### config.mk
export PLATFORM = ihp-sg13g2
export DESIGN_NAME = traffic_light_sequencer_flat
export DESIGN_NICKNAME = d
export VERILOG_FILES = /design/src/rtl/traffic_light_sequencer_pkg.sv /design/src/rtl/traffic_light_sequencer_if.sv /design/src/rtl/traffic_light_sequencer_sec_prescaler.sv /design/src/rtl/traffic_light_sequencer.sv /design/src/flat_wrapper.sv
export SDC_FILE = /design/constraint.sdc
export NUM_CORES = 1
export LEC_CHECK = 0
export BUFFER_PORTS_ARGS = -buffer_cell sg13g2_buf_2
export CAP_MARGIN = 20
export CORE_MARGIN = 25
export CORE_UTILIZATION = 45
export CTS_BUF_LIST = sg13g2_buf_4 sg13g2_buf_8
export CTS_CLUSTER_SIZE = 4
export DETAILED_ROUTE_END_ITERATION = 10
export PLACE_DENSITY = 0.76
export SETUP_SLACK_MARGIN = 0.2
export SYNTH_ARGS = -nofsm -noshare
export SYNTH_HDL_FRONTEND = slang
export SYNTH_SLANG_ARGS = --single-unit
### constraint.sdc
create_clock -name clk -period 2 [get_ports clk]
set_input_delay 0 -clock clk [delete_from_list [all_inputs] [get_ports clk]]
set_output_delay 0 -clock clk [all_outputs]
set_load 0.05 [all_outputs]
### src/rtl/traffic_light_sequencer_pkg.sv
// Shared codes for the traffic light sequencer and the menu controller:
// run-state codes, phase codes, lamp patterns and small decode helpers.
package traffic_pkg;

  localparam logic [1:0] SIM_STOP  = 2'd0;
  localparam logic [1:0] SIM_PLAY  = 2'd1;
  localparam logic [1:0] SIM_PAUSE = 2'd2;

  typedef enum logic [2:0] {
    PH_IDLE      = 3'd0,
    PH_NS_GREEN  = 3'd1,
    PH_NS_YELLOW = 3'd2,
    PH_RED_A     = 3'd3,
    PH_EW_GREEN  = 3'd4,
    PH_EW_YELLOW = 3'd5,
    PH_RED_B     = 3'd6
  } phase_e;

  // Lamp one-hot patterns {red, yellow, green}
  localparam logic [2:0] RED = 3'b100;
  localparam logic [2:0] YEL = 3'b010;
  localparam logic [2:0] GRN = 3'b001;

  // A zero duration would stall the countdown, so it is treated as one second
  function automatic logic [7:0] sat_dur(input logic [7:0] d);
    return (d == 8'd0) ? 8'd1 : d;
  endfunction

  function automatic phase_e next_phase(input phase_e p);
    case (p)
      PH_NS_GREEN:  return PH_NS_YELLOW;
      PH_NS_YELLOW: return PH_RED_A;
      PH_RED_A:     return PH_EW_GREEN;
      PH_EW_GREEN:  return PH_EW_YELLOW;
      PH_EW_YELLOW: return PH_RED_B;
      default:      return PH_NS_GREEN;
    endcase
  endfunction

  function automatic logic [7:0] phase_duration(input phase_e p, input logic [7:0] green,
                                                input logic [7:0] yellow, input logic [7:0] red);
    case (p)
      PH_NS_GREEN, PH_EW_GREEN:   return sat_dur(green);
      PH_NS_YELLOW, PH_EW_YELLOW: return sat_dur(yellow);
      default:                    return sat_dur(red);
    endcase
  endfunction

  function automatic logic [2:0] ns_lamp(input phase_e p);
    case (p)
      PH_NS_GREEN:  return GRN;
      PH_NS_YELLOW: return YEL;
      default:      return RED;
    endcase
  endfunction

  function automatic logic [2:0] ew_lamp(input phase_e p);
    case (p)
      PH_EW_GREEN:  return GRN;
      PH_EW_YELLOW: return YEL;
      default:      return RED;
    endcase
  endfunction

endpackage

### src/rtl/traffic_light_sequencer_if.sv
// Bundle between the menu controller (master) and the sequencer (slave):
// run state and timing settings in, lamps and countdown information out.
interface traffic_light_sequencer_if;
  logic [1:0] sim_state;
  logic [7:0] green_duration;
  logic [7:0] yellow_duration;
  logic [7:0] red_holding;
  logic [2:0] ns_light;
  logic [2:0] ew_light;
  logic [2:0] phase;
  logic [7:0] sec_remaining;
  logic       sec_tick;

  modport master (
    output sim_state, green_duration, yellow_duration, red_holding,
    input  ns_light, ew_light, phase, sec_remaining, sec_tick
  );

  modport slave (
    input  sim_state, green_duration, yellow_duration, red_holding,
    output ns_light, ew_light, phase, sec_remaining, sec_tick
  );
endinterface

### src/rtl/traffic_light_sequencer_sec_prescaler.sv
// One-second prescaler. Counts 0..TICKS_PER_SEC-1 while run is high, holds
// its count otherwise, and clears to 0 on clear. tick flags the cycle whose
// closing edge wraps the count, so the consumer acts on that same edge.
module sec_prescaler #(
  parameter int TICKS_PER_SEC = 100_000_000
) (
  input  logic clk,
  input  logic reset,
  input  logic run,
  input  logic clear,
  output logic tick
);

  localparam int CW = (TICKS_PER_SEC > 1) ? $clog2(TICKS_PER_SEC) : 1;
  localparam logic [CW-1:0] LAST = CW'(TICKS_PER_SEC - 1);

  logic [CW-1:0] count_q, count_d;

  // Next count and wrap strobe; clear has priority over run
  always_comb begin
    count_d = count_q;
    tick    = 1'b0;
    if (clear) begin
      count_d = '0;
    end else if (run) begin
      if (count_q == LAST) begin
        count_d = '0;
        tick    = 1'b1;
      end else begin
        count_d = count_q + 1'b1;
      end
    end
  end

  // Count register
  always_ff @(posedge clk or posedge reset) begin
    if (reset) count_q <= '0;
    else       count_q <= count_d;
  end

endmodule

### src/rtl/traffic_light_sequencer.sv
// Two-road traffic light sequencer: phase FSM, per-phase seconds countdown
// and registered lamp decode, paced by the one-second prescaler.
//
//   state        | meaning
//   -------------+----------------------------------------------
//   PH_IDLE      | stopped, both roads red, countdown 0
//   PH_NS_GREEN  | NS green, EW red, green_duration seconds
//   PH_NS_YELLOW | NS yellow, EW red, yellow_duration seconds
//   PH_RED_A     | all red clearance, red_holding seconds
//   PH_EW_GREEN  | EW green, NS red, green_duration seconds
//   PH_EW_YELLOW | EW yellow, NS red, yellow_duration seconds
//   PH_RED_B     | all red clearance, red_holding seconds
module traffic_light_sequencer
  import traffic_pkg::*;
#(
  parameter int TICKS_PER_SEC = 100_000_000
) (
  input logic                      clk,
  input logic                      reset,
  traffic_light_sequencer_if.slave bus
);

  phase_e     phase_q, phase_d;
  logic [7:0] sec_q, sec_d;
  logic [2:0] ns_q, ns_d;
  logic [2:0] ew_q, ew_d;
  logic       tick_q;
  logic       is_play, is_pause;
  logic       run, clear, tick;

  assign is_play  = (bus.sim_state == SIM_PLAY);
  assign is_pause = (bus.sim_state == SIM_PAUSE);
  // Code 3 falls through to STOP
  assign clear    = !is_play && !is_pause;
  assign run      = is_play && (phase_q != PH_IDLE);

  sec_prescaler #(
    .TICKS_PER_SEC(TICKS_PER_SEC)
  ) u_prescaler (
    .clk  (clk),
    .reset(reset),
    .run  (run),
    .clear(clear),
    .tick (tick)
  );

  // Next phase and countdown; durations are sampled only on phase entry.
  // Lamps decode the next phase so they change on the same edge as phase.
  always_comb begin
    phase_d = phase_q;
    sec_d   = sec_q;
    if (clear) begin
      phase_d = PH_IDLE;
      sec_d   = 8'd0;
    end else if (is_play) begin
      if (phase_q == PH_IDLE) begin
        phase_d = PH_NS_GREEN;
        sec_d   = sat_dur(bus.green_duration);
      end else if (tick) begin
        if (sec_q <= 8'd1) begin
          phase_d = next_phase(phase_q);
          sec_d   = phase_duration(phase_d, bus.green_duration,
                                   bus.yellow_duration, bus.red_holding);
        end else begin
          sec_d = sec_q - 8'd1;
        end
      end
    end
    ns_d = ns_lamp(phase_d);
    ew_d = ew_lamp(phase_d);
  end

  // State, countdown, lamp and tick registers
  always_ff @(posedge clk or posedge reset) begin
    if (reset) begin
      phase_q <= PH_IDLE;
      sec_q   <= 8'd0;
      ns_q    <= RED;
      ew_q    <= RED;
      tick_q  <= 1'b0;
    end else begin
      phase_q <= phase_d;
      sec_q   <= sec_d;
      ns_q    <= ns_d;
      ew_q    <= ew_d;
      tick_q  <= tick;
    end
  end

  assign bus.phase         = phase_q;
  assign bus.sec_remaining = sec_q;
  assign bus.ns_light      = ns_q;
  assign bus.ew_light      = ew_q;
  assign bus.sec_tick      = tick_q;

endmodule
### src/flat_wrapper.sv
// flat-port wrapper written by rule: the top's interface ports become plain ports
module traffic_light_sequencer_flat import traffic_pkg::*;
#(
  parameter int TICKS_PER_SEC = 100_000_000
)
  (clk, reset, bus_sim_state, bus_green_duration, bus_yellow_duration, bus_red_holding, bus_ns_light, bus_ew_light, bus_phase, bus_sec_remaining, bus_sec_tick);
  traffic_light_sequencer_if bus_i ();
  input logic clk;
  input logic reset;
  input wire logic [$bits(bus_i.sim_state)-1:0] bus_sim_state;
  input wire logic [$bits(bus_i.green_duration)-1:0] bus_green_duration;
  input wire logic [$bits(bus_i.yellow_duration)-1:0] bus_yellow_duration;
  input wire logic [$bits(bus_i.red_holding)-1:0] bus_red_holding;
  output wire logic [$bits(bus_i.ns_light)-1:0] bus_ns_light;
  output wire logic [$bits(bus_i.ew_light)-1:0] bus_ew_light;
  output wire logic [$bits(bus_i.phase)-1:0] bus_phase;
  output wire logic [$bits(bus_i.sec_remaining)-1:0] bus_sec_remaining;
  output wire logic [$bits(bus_i.sec_tick)-1:0] bus_sec_tick;
  assign bus_i.sim_state = bus_sim_state;
  assign bus_i.green_duration = bus_green_duration;
  assign bus_i.yellow_duration = bus_yellow_duration;
  assign bus_i.red_holding = bus_red_holding;
  assign bus_ns_light = bus_i.ns_light;
  assign bus_ew_light = bus_i.ew_light;
  assign bus_phase = bus_i.phase;
  assign bus_sec_remaining = bus_i.sec_remaining;
  assign bus_sec_tick = bus_i.sec_tick;
  traffic_light_sequencer #(.TICKS_PER_SEC(TICKS_PER_SEC)) u_core (.clk(clk), .reset(reset), .bus(bus_i));
endmodule
After elaboration in Yosys (flattened, before gate mapping)
Index checks and enable logic that the tools add are counted.

storage, ports and cells
  ROM bits = 0
  latch bits = 0
  bits in registers = 45
  bits of input ports = 28
  memories = 0
  word-level logic and storage cells = 68
  RAM bits = 0

cells by class
  multipliers = 0
  add/subtract/negate cells = 2
  equal/unequal tests = 16
  div/mod/pow operators = 0
  shift-type cells = 0
  bitwise gates (word level) = 0
  reductions and logical operators = 15
  muxes and demuxes = 28
  $lt $le $gt $ge = 1

operators with widths
  operator               count
  $mux 27                3
  $mux 8                 8
  $mux 3                 10
  $add 27x1->27 const B  1
  $eq 27x27->1 const B   1
  $logic_not 8->1        3
  $eq 3x3->1 const B     6
  $pmux 8 s2             1
  $pmux 3 s5             1
  $eq 3x2->1 const B     4
  $pmux 3 s2             2
  $eq 3x1->1 const B     3
  $le 8x1->1 const B     1
  $sub 8x1->8 const B    1
  $reduce_bool 3->1      2
  $reduce_bool 2->1      2
  $reduce_or 2->1        2
  $logic_not 3->1        1
  $mux 1                 3
  $eq 2x1->1 const B     1
  $eq 2x2->1 const B     1
  $logic_and 1x1->1      2
  $logic_not 1->1        2
  $reduce_and 2->1       1

Depth between registers and ports, before layout
Gate-level depths: netlist of run 1.

  word-level depth = 16
  depth in mapped cells = 9
  mapped depth without buffers = 6

Cells and area by module
From an unflattened synthesis of run 1, not the netlist that was laid out.

second synthesis, totals
  cell total of the unflattened synthesis = 393
  area, all modules = 5582.3 um^2

by module, submodules not included
  module                   area an instance (um^2)  seq. area each (um^2)  cells each  times used
  sec_prescaler            2848.5                   1322.7                 186         1
  traffic_light_sequencer  2733.8                   881.8                  207         1

Worst setup path before layout of run 1
No wires, ideal clock.

  kind = reg-to-reg
  start = register u_core.sec_q[1] (netlist: u_core.bus.sec_remaining[1])
  end = register u_core.ew_q[2] (netlist: u_core.bus.ew_light[2])
  arrival = 1.292 ns
  stages on the path, launching flop included = 7
  setup time = 0.123 ns
  path slack = 0.585 ns
  cells stage by stage = dfrbpq_1 -> nor4_1 -> and2_1 -> buf_1 -> nand4_1 -> mux2_1 -> nor2_2

on the way
  longest elaborated chain between the ends = 8
  elaborated cells on any way between the ends = 9

RTL lines
  what                      line                               text
  start: declaration        traffic_light_sequencer.sv:24      logic [7:0] sec_q, sec_d;
  start signal: assignment  traffic_light_sequencer.sv:77      sec_q <= 8'd0;
  start signal: assignment  traffic_light_sequencer.sv:83      sec_q <= sec_d;
  $le 8x1->1 *              traffic_light_sequencer.sv:60      if (sec_q <= 8'd1) begin
  $mux 3 *                  traffic_light_sequencer.sv:60
  $mux 3 *                  traffic_light_sequencer.sv:59      end else if (tick) begin
  $mux 3 *                  traffic_light_sequencer.sv:56      if (phase_q == PH_IDLE) begin
  $mux 3 *                  traffic_light_sequencer.sv:55      end else if (is_play) begin
  $mux 3 *                  traffic_light_sequencer.sv:52      if (clear) begin
  $eq 3x3->1                traffic_light_sequencer_pkg.sv:58  case (p)
  $pmux 3 s2 *              traffic_light_sequencer_pkg.sv:58
  end signal: assignment    traffic_light_sequencer.sv:85      ew_q <= ew_d;
  end: declaration          traffic_light_sequencer.sv:26      logic [2:0] ew_q, ew_d;

Every way passes the cells marked *; elsewhere a longest branch is shown, timed or not.
A chain may end at the register's enable or synchronous reset.

Worst setup path after layout of run 1
  start = register u_core.u_prescaler.count_q[3]
  end = register u_core.u_prescaler.count_q[18]

on the way
  longest elaborated chain between the ends = 4
  elaborated cells on any way between the ends = 5

RTL lines
  what                                                  line                                                                                      text
  start: declaration                                    traffic_light_sequencer_sec_prescaler.sv:17                                               logic [CW-1:0] count_q, count_d;
  start signal: assignment                              traffic_light_sequencer_sec_prescaler.sv:38                                               else count_q <= count_d;
  $add 27x1->27 / $eq 27x27->1 (equally long branches)  traffic_light_sequencer_sec_prescaler.sv:30, traffic_light_sequencer_sec_prescaler.sv:26
  $mux 27 *                                             traffic_light_sequencer_sec_prescaler.sv:26                                               if (count_q == LAST) begin
  $mux 27 *                                             traffic_light_sequencer_sec_prescaler.sv:25                                               end else if (run) begin
  $mux 27 *                                             traffic_light_sequencer_sec_prescaler.sv:23                                               if (clear) begin

Every way passes the cells marked *; elsewhere a longest branch is shown, timed or not. The select of a mux whose other input is x is not followed.

==> results.md, run 1 <==
* Outcome: finished clean
* Detail Placement HPWL at 9.59 mm
* Multi-input gate area at 0.00305 sq mm
* H-tree depth at 3
* Ant diodes at 0
* Top post-synthesis cells by area: dfrbpq_1 40%, o21ai_1 9.4%, nand2_1 4.9%, nor2_1 4.2%, nand4_1 3.4%
* Worst Tran Pin Value at 436 ps
* Static leakage at 366 nW
* Yosys reg bits at 45
* CTS tree: built
* Hold slack at 23.0 ps
* Clock Tree Buf Depth at 2
* Synthesized area per cell at 14.4 sq um
* Synth Cell Area at 0.00548 sq mm
* Initial DRC count at 201
* DRC Markers at 0
* GRT Util Overall at 0.0633
* Port bufs at 45
* Wire length per cell at 26.6 um
* Clock sink count at 45
* Critical path class: reg -> reg
* Critical Path Source Type: flop
* CTS-repair resized insts at 0
* Layout Utilization at 0.528
* WL final at 12.0 mm
* DR top layer: Metal4
* DR WL Metal3 at 5.10 mm
* Final worst setup slack at 393 ps
* Register area at 0.00220 sq mm
* Fin cells at 450
* Syn Inst Count at 380
* Metal4 WL at 532 um
* Seq/Total Area, Yosys at 0.403
* Unrepaired setup endpoints after global routing: no
* Tcrit/Tclk final at 0.803
* Post-synth top flop: dfrbpq_1
* Root Buffer: buf_4
* Num CTS Buffers at 9
* Cell Count Post-Placement at 435
* Maximum vdd drop at 0.00373 V
* Global-route wire length before repair at 19.0 mm
* Placed Area at 0.00594 sq mm
* Clk_skew at 6.91 ps
* Post-route ant nets at 0
* Row Count at 28
* WL Metal2 at 6.33 mm
* Max Transition Viols Final at 0
* Die footprint at 0.0257 sq mm
* Tot Pwr at 1.89 mW
* GPL Wtd Cong at 0.501
* Share of cells above drive strength 1 at 0.140
* Initial antenna violation count at 0
* Starting Density at 0.473
* CTS clk-pin slew, worst paths at 40 ps
* Rel. slew slack at 0.826
* Post-Syn Nets at 408
* Core box area at 0.0116 sq mm
* Drt pass-1 iters at 4
* Fin. Hold Viols at 0
* Filler cells at 666
* Largest net degree at the start of global routing at 9
* DR vias/cell at 6.87
* Fmax at 0.622 GHz
* Critical Path AT at 1720 ps
* Die W at 160 um
* Crit-path max FO at 8
* GRT overflow at 0
* Routed via count at 3090
* Well tap count at 0
* Postcts setup bufs at 0
* Setup crit end kind: flop
* Clk Latency, worst-skew pair at 220 ps
* Final-stage net count at 477
* Synth warn at 1
* Post-synth top area share at 0.403
* Cts hold-fix bufs at 0
* Power Density at 309 mW/mm^2
* # IOs at 46
* Die height at 160 um
* Synth-to-layout area growth at 11.6%
* Post-synthesis cell type count at 33
* Fin Setup TNS at 0 ps
* Pre-CTS WS at 361 ps
* Vias in the first global route at 2951
* Max cap viols at 0
* Tmin final at 1610 ps
* Area leader, netlist: dfrbpq_1
* Final setup fails at 0
* CP required at 2110 ps
* Hold Path Class: in -> reg
* Max-fanout violation count at 0
* Fin area at 0.00611 sq mm
[worst max-delay path, stage by stage, from the launching register on]
cell,delay [ps]
dfrbpq_1,230
nand4_1,260
nor2_1,170
and4_1,250
buf_1,160
nor2_1,170
a21o_1,140
a21o_1,110
[cell usage after synthesis, types with 2 or more instances]
cell type / count
nand3_1: 15
nand4_1: 17
nor4_2: 3
nand3b_1: 2
mux2_1: 10
buf_1: 14
nor3_1: 17
or2_1: 3
a21oi_1: 18
xor2_1: 11
xnor2_1: 4
nor2_1: 32
and4_1: 6
o21ai_1: 57
and3_1: 5
and2_1: 9
dfrbpq_1: 45
or3_1: 2
a21o_1: 9
nor2b_1: 7
a221oi_1: 5
nor4_1: 6
inv_1: 14
nand2_1: 37
a22oi_1: 14
nand2b_1: 11
[power breakdown]
group | internal [mW] | switching (mW)
logic | 0.0916 | 0.185
clock network | 0.170 | 0.188
registers | 1.24 | 0.0166
total | 1.50 | 0.390
[worst paths after layout]
check                                                       to  cells after the start  slack (ps)                      startpoint
worst min-delay path               u_core.bus.sec_remaining[6]                      3          20           bus_green_duration[6]
worst min register to register  u_core.u_prescaler.count_q[21]                      2         320  u_core.u_prescaler.count_q[21]
worst max-delay path            u_core.u_prescaler.count_q[18]                      7         390   u_core.u_prescaler.count_q[3]
worst max register to register  u_core.u_prescaler.count_q[18]                      7         390   u_core.u_prescaler.count_q[3]
min in group asynchronous       u_core.u_prescaler.count_q[24]                      2         100                           reset
max in group asynchronous        u_core.u_prescaler.count_q[7]                      5        1320                           reset
[per-layer routing]
| metal | track usage | up-vias |
|---|---|---|
| Metal1 | - | 1544 |
| Metal2 | 0.164 | 1413 |
| Metal3 | 0.0964 | 133 |
| Metal4 | 0.000349 | 0 |
| Metal5 | 0 | - |
[sequential cells by signal (all words and copies together), names as in the netlist]
signal and count:
u_core.bus.ew_light 3, u_core.u_prescaler.count_q 27, u_core.bus.phase 3, u_core.bus.sec_tick 1
u_core.bus.ns_light 3, u_core.bus.sec_remaining 8
[logic make-up (layout without fill, tap and decap cells)]
family | count (synthesis) | count (layout) | synth area share
AOI/OAI and AO/OA | 103 | 103 | 0.186
and+or+nand+nor | 176 | 176 | 0.299
buffers and inverters | 31 | 101 | 0.0398
DFF | 45 | 45 | 0.403
muxes | 10 | 10 | 0.0331
xor gates and xnor gates | 15 | 15 | 0.0398
[cell usage in the layout, fill, tap and decap left out, drive strengths merged]
cell	instances
mux2	10
or4	1
a21oi	18
or2	3
a22oi	14
nand4	17
o21ai	57
buf	83
nor2b	8
nor3	18
and2	9
or3	2
and4	6
xor2	11
and3	5
xnor2	4
nand2b	11
nand3b	2
a21o	9
nand3	15
nor4	9
inv	18
a221oi	5
dfrbpq	45
nand2	37
nor2	33
[layout make-up]
type / instances / share of cell area
multi-input combinational: 304 / 0.500
sequential: 45 / 0.361
timing repair buffer: 74 / 0.102
clock buffer: 9 / 0.0214
inverter: 15 / 0.0137
clock inverter: 3 / 0.00267
No activity file was read; power rests on OpenSTA's default activity.
==> run 2, diff against run 1 <==
--- a/config.mk
+++ b/config.mk
@@ -12,7 +12,7 @@
 export CTS_BUF_LIST = sg13g2_buf_4 sg13g2_buf_8
 export CTS_CLUSTER_SIZE = 4
 export DETAILED_ROUTE_END_ITERATION = 10
-export PLACE_DENSITY = 0.76
+export PLACE_DENSITY = 0.79
 export SETUP_SLACK_MARGIN = 0.2
 export SYNTH_ARGS = -nofsm -noshare
 export SYNTH_HDL_FRONTEND = slang
==> constraint.sdc (replaced) <==
create_clock -name clk -period 1.4 [get_ports clk]
set_input_delay 0 -clock clk [delete_from_list [all_inputs] [get_ports clk]]
set_output_delay 0 -clock clk [all_outputs]
set_load 0.05 [all_outputs]
==> run 2 against run 1 <==
Sequential cell count did not move. Via count up 14%. Register-to-register slack worse by 360 ps. Global-route usage grew 0.80 points. Critical endpoint unchanged.
==> results.md, run 2 (same netlist as run 1, synthesis figures left out) <==
* Filler cells at 632
* Most frequent cells in the layout: 83 x buf_1, 69 x buf_2, 57 x o21ai_1
* Die W at 160 um
* Share of cells above drive strength 1 at 0.272
* Crit-path max FO at 4
* Critical path class: reg -> reg
* WL final at 13.7 mm
* Synth-to-layout area growth at 28.2%
* Port bufs at 45
* Hold Path Class: in -> reg
* Starting Density at 0.473
* Row Count at 28
* Most common cell after layout, fill and taps aside: buf_1
* Well tap count at 0
* Maximum vdd drop at 0.00578 V
* Largest net degree at the start of global routing at 9
* Clk_skew at 9.44 ps
* Die height at 160 um
* Outcome: finished clean
* Max cap viols at 0
* Num CTS Buffers at 9
* Hold path depth at 3
* CTS tree: built
* Unrepaired setup endpoints after global routing: yes
* Critical-path cell list: nand4_1 > buf_2 > nor4_2 > and3_2 > nand4_1 > a21o_1 > a21o_1
* Global-route wire length before repair at 21.5 mm
* Rel. slew slack at 0.889
* Root Buffer: buf_4
* Worst Tran Pin Value at 278 ps
* CTS clk-pin slew, worst paths at 50 ps
* Max stage delay cell, worst path: and3_2
* Tmin final at 1370 ps
* GRT overflow at 0
* Number of flip-flops in the largest register at 27
* Wire length per cell at 25.5 um
* H-tree depth at 3
* Tcrit/Tclk final at 0.977
* Die footprint at 0.0257 sq mm
* WHS Endpoint: u_core.bus.sec_remaining[6]
* Min-delay src: bus_green_duration[6]
* Final setup fails at 0
* Ant diodes at 0
* Clk Latency, worst-skew pair at 230 ps
* CP required at 1520 ps
* Core box area at 0.0116 sq mm
* Critical Path Source Type: flop
* GRT Util Overall at 0.0713
* Routed via count at 3511
* Setup crit end kind: flop
* Clock Tree Buf Depth at 2
* Final worst setup slack at 31.7 ps
* Drt pass-1 iters at 5
* Worst reg2reg path depth at 7
* Static leakage at 323 nW
* Cell Count Post-Placement at 471
* Reg2Reg Launch Point: u_core.u_prescaler.count_q[6]
* # IOs at 46
* Max incr delay on CP at 210 ps
* GPL Wtd Cong at 0.508
* DRC Markers at 0
* Final-stage net count at 559
* Hold slack at 31.1 ps
* Clock sink count at 45
* Critical Path AT at 1490 ps
* Fin cells at 536
* Power Density at 397 mW/mm^2
* Reg2reg end: u_core.u_prescaler.count_q[18]
* Max Transition Viols Final at 0
* Initial DRC count at 325
* Pre-CTS WS at -15.7 ps
* Post-route ant nets at 0
* Max-fanout violation count at 0
* Fin. Hold Viols at 0
* Initial antenna violation count at 0
* DR vias/cell at 6.55
* Vias in the first global route at 3370
* Flop2flop setup slack at 30 ps
* Fmax at 0.731 GHz
* Detail Placement HPWL at 10.2 mm
* Reg with most FFs: u_core.u_prescaler.count_q
run 2: changes by cell type in the layout (fill, tap and decap cells not counted), sizes merged:
cell,delta
buf,+82
inv,+4
run 2: what timing repair did:
| item | in CTS | in global routing |
|---|---|---|
| setup buffers | 31 | 18 |
| pin swaps | 33 | 15 |
| hold buffers | 0 | 0 |
| resized for setup | 30 | 23 |
| setup endpoints to repair | 34 | 41 |
run 2: critical path, delay by kind of cell (launching register included):
family / cells / cell delay, ps
AND/OR/NAND/NOR: 4 / 680
buffers and inverters: 1 / 130
flip-flops: 1 / 200
AO/OA/AOI/OAI: 2 / 250
run 2: metal layers:
layer / vias to the layer above / wire length (um) / global-route usage
Metal1: 1710 / - / -
Metal2: 1609 / 7070 / 0.188
Metal3: 186 / 5680 / 0.105
Metal4: 6 / 895 / 0.00209
Metal5: - / 40 / 0
run 2: cell type report:
cell class	count	area (sq um)	area share
Timing Repair Buffer	156	1310	0.187
Multi-Input combinational cell	304	3200	0.457
Clock buffer	9	131	0.0186
Clock inverter	7	38.1	0.00543
Inverter	15	83.5	0.0119
Sequential cell	45	2250	0.320
run 2: through the flow:
stage | cell area [sq um] | TNS [ps] | util | power (mW)
2_1_floorplan | 5570 | 0 | - | 2.08
6_report | 7020 | 0 | 0.606 | 2.79
3_3_place_gp | 6300 | 0 | 0.544 | 2.23
3_5_place_dp | 6300 | -21.9 | 0.544 | 2.23
4_1_cts | 6810 | 0 | 0.588 | 2.78
5_1_grt | 7020 | -178 | 0.606 | 2.90
run 2: report_power, final:
group	total [mW]	switching [mW]	internal [mW]
Combinational	0.449	0.286	0.162
Clock	0.540	0.288	0.251
Sequential	1.80	0.0246	1.77
run 2: how the worst max path moves through the flow:
| stage | start | to | slack, ps |
|---|---|---|---|
| 2_1_floorplan | u_core.u_prescaler.count_q[5] | u_core.bus.ew_light[1] | 100 |
| 3_3_place_gp | u_core.u_prescaler.count_q[13] | u_core.u_prescaler.count_q[23] | 70 |
| 3_5_place_dp | u_core.u_prescaler.count_q[20] | u_core.u_prescaler.count_q[20] | -20 |
| 4_1_cts | u_core.u_prescaler.count_q[3] | u_core.bus.phase[2] | 100 |
| 5_1_grt | u_core.u_prescaler.count_q[6] | u_core.bus.phase[0] | -50 |
| 6_report | u_core.u_prescaler.count_q[6] | u_core.u_prescaler.count_q[18] | 30 |
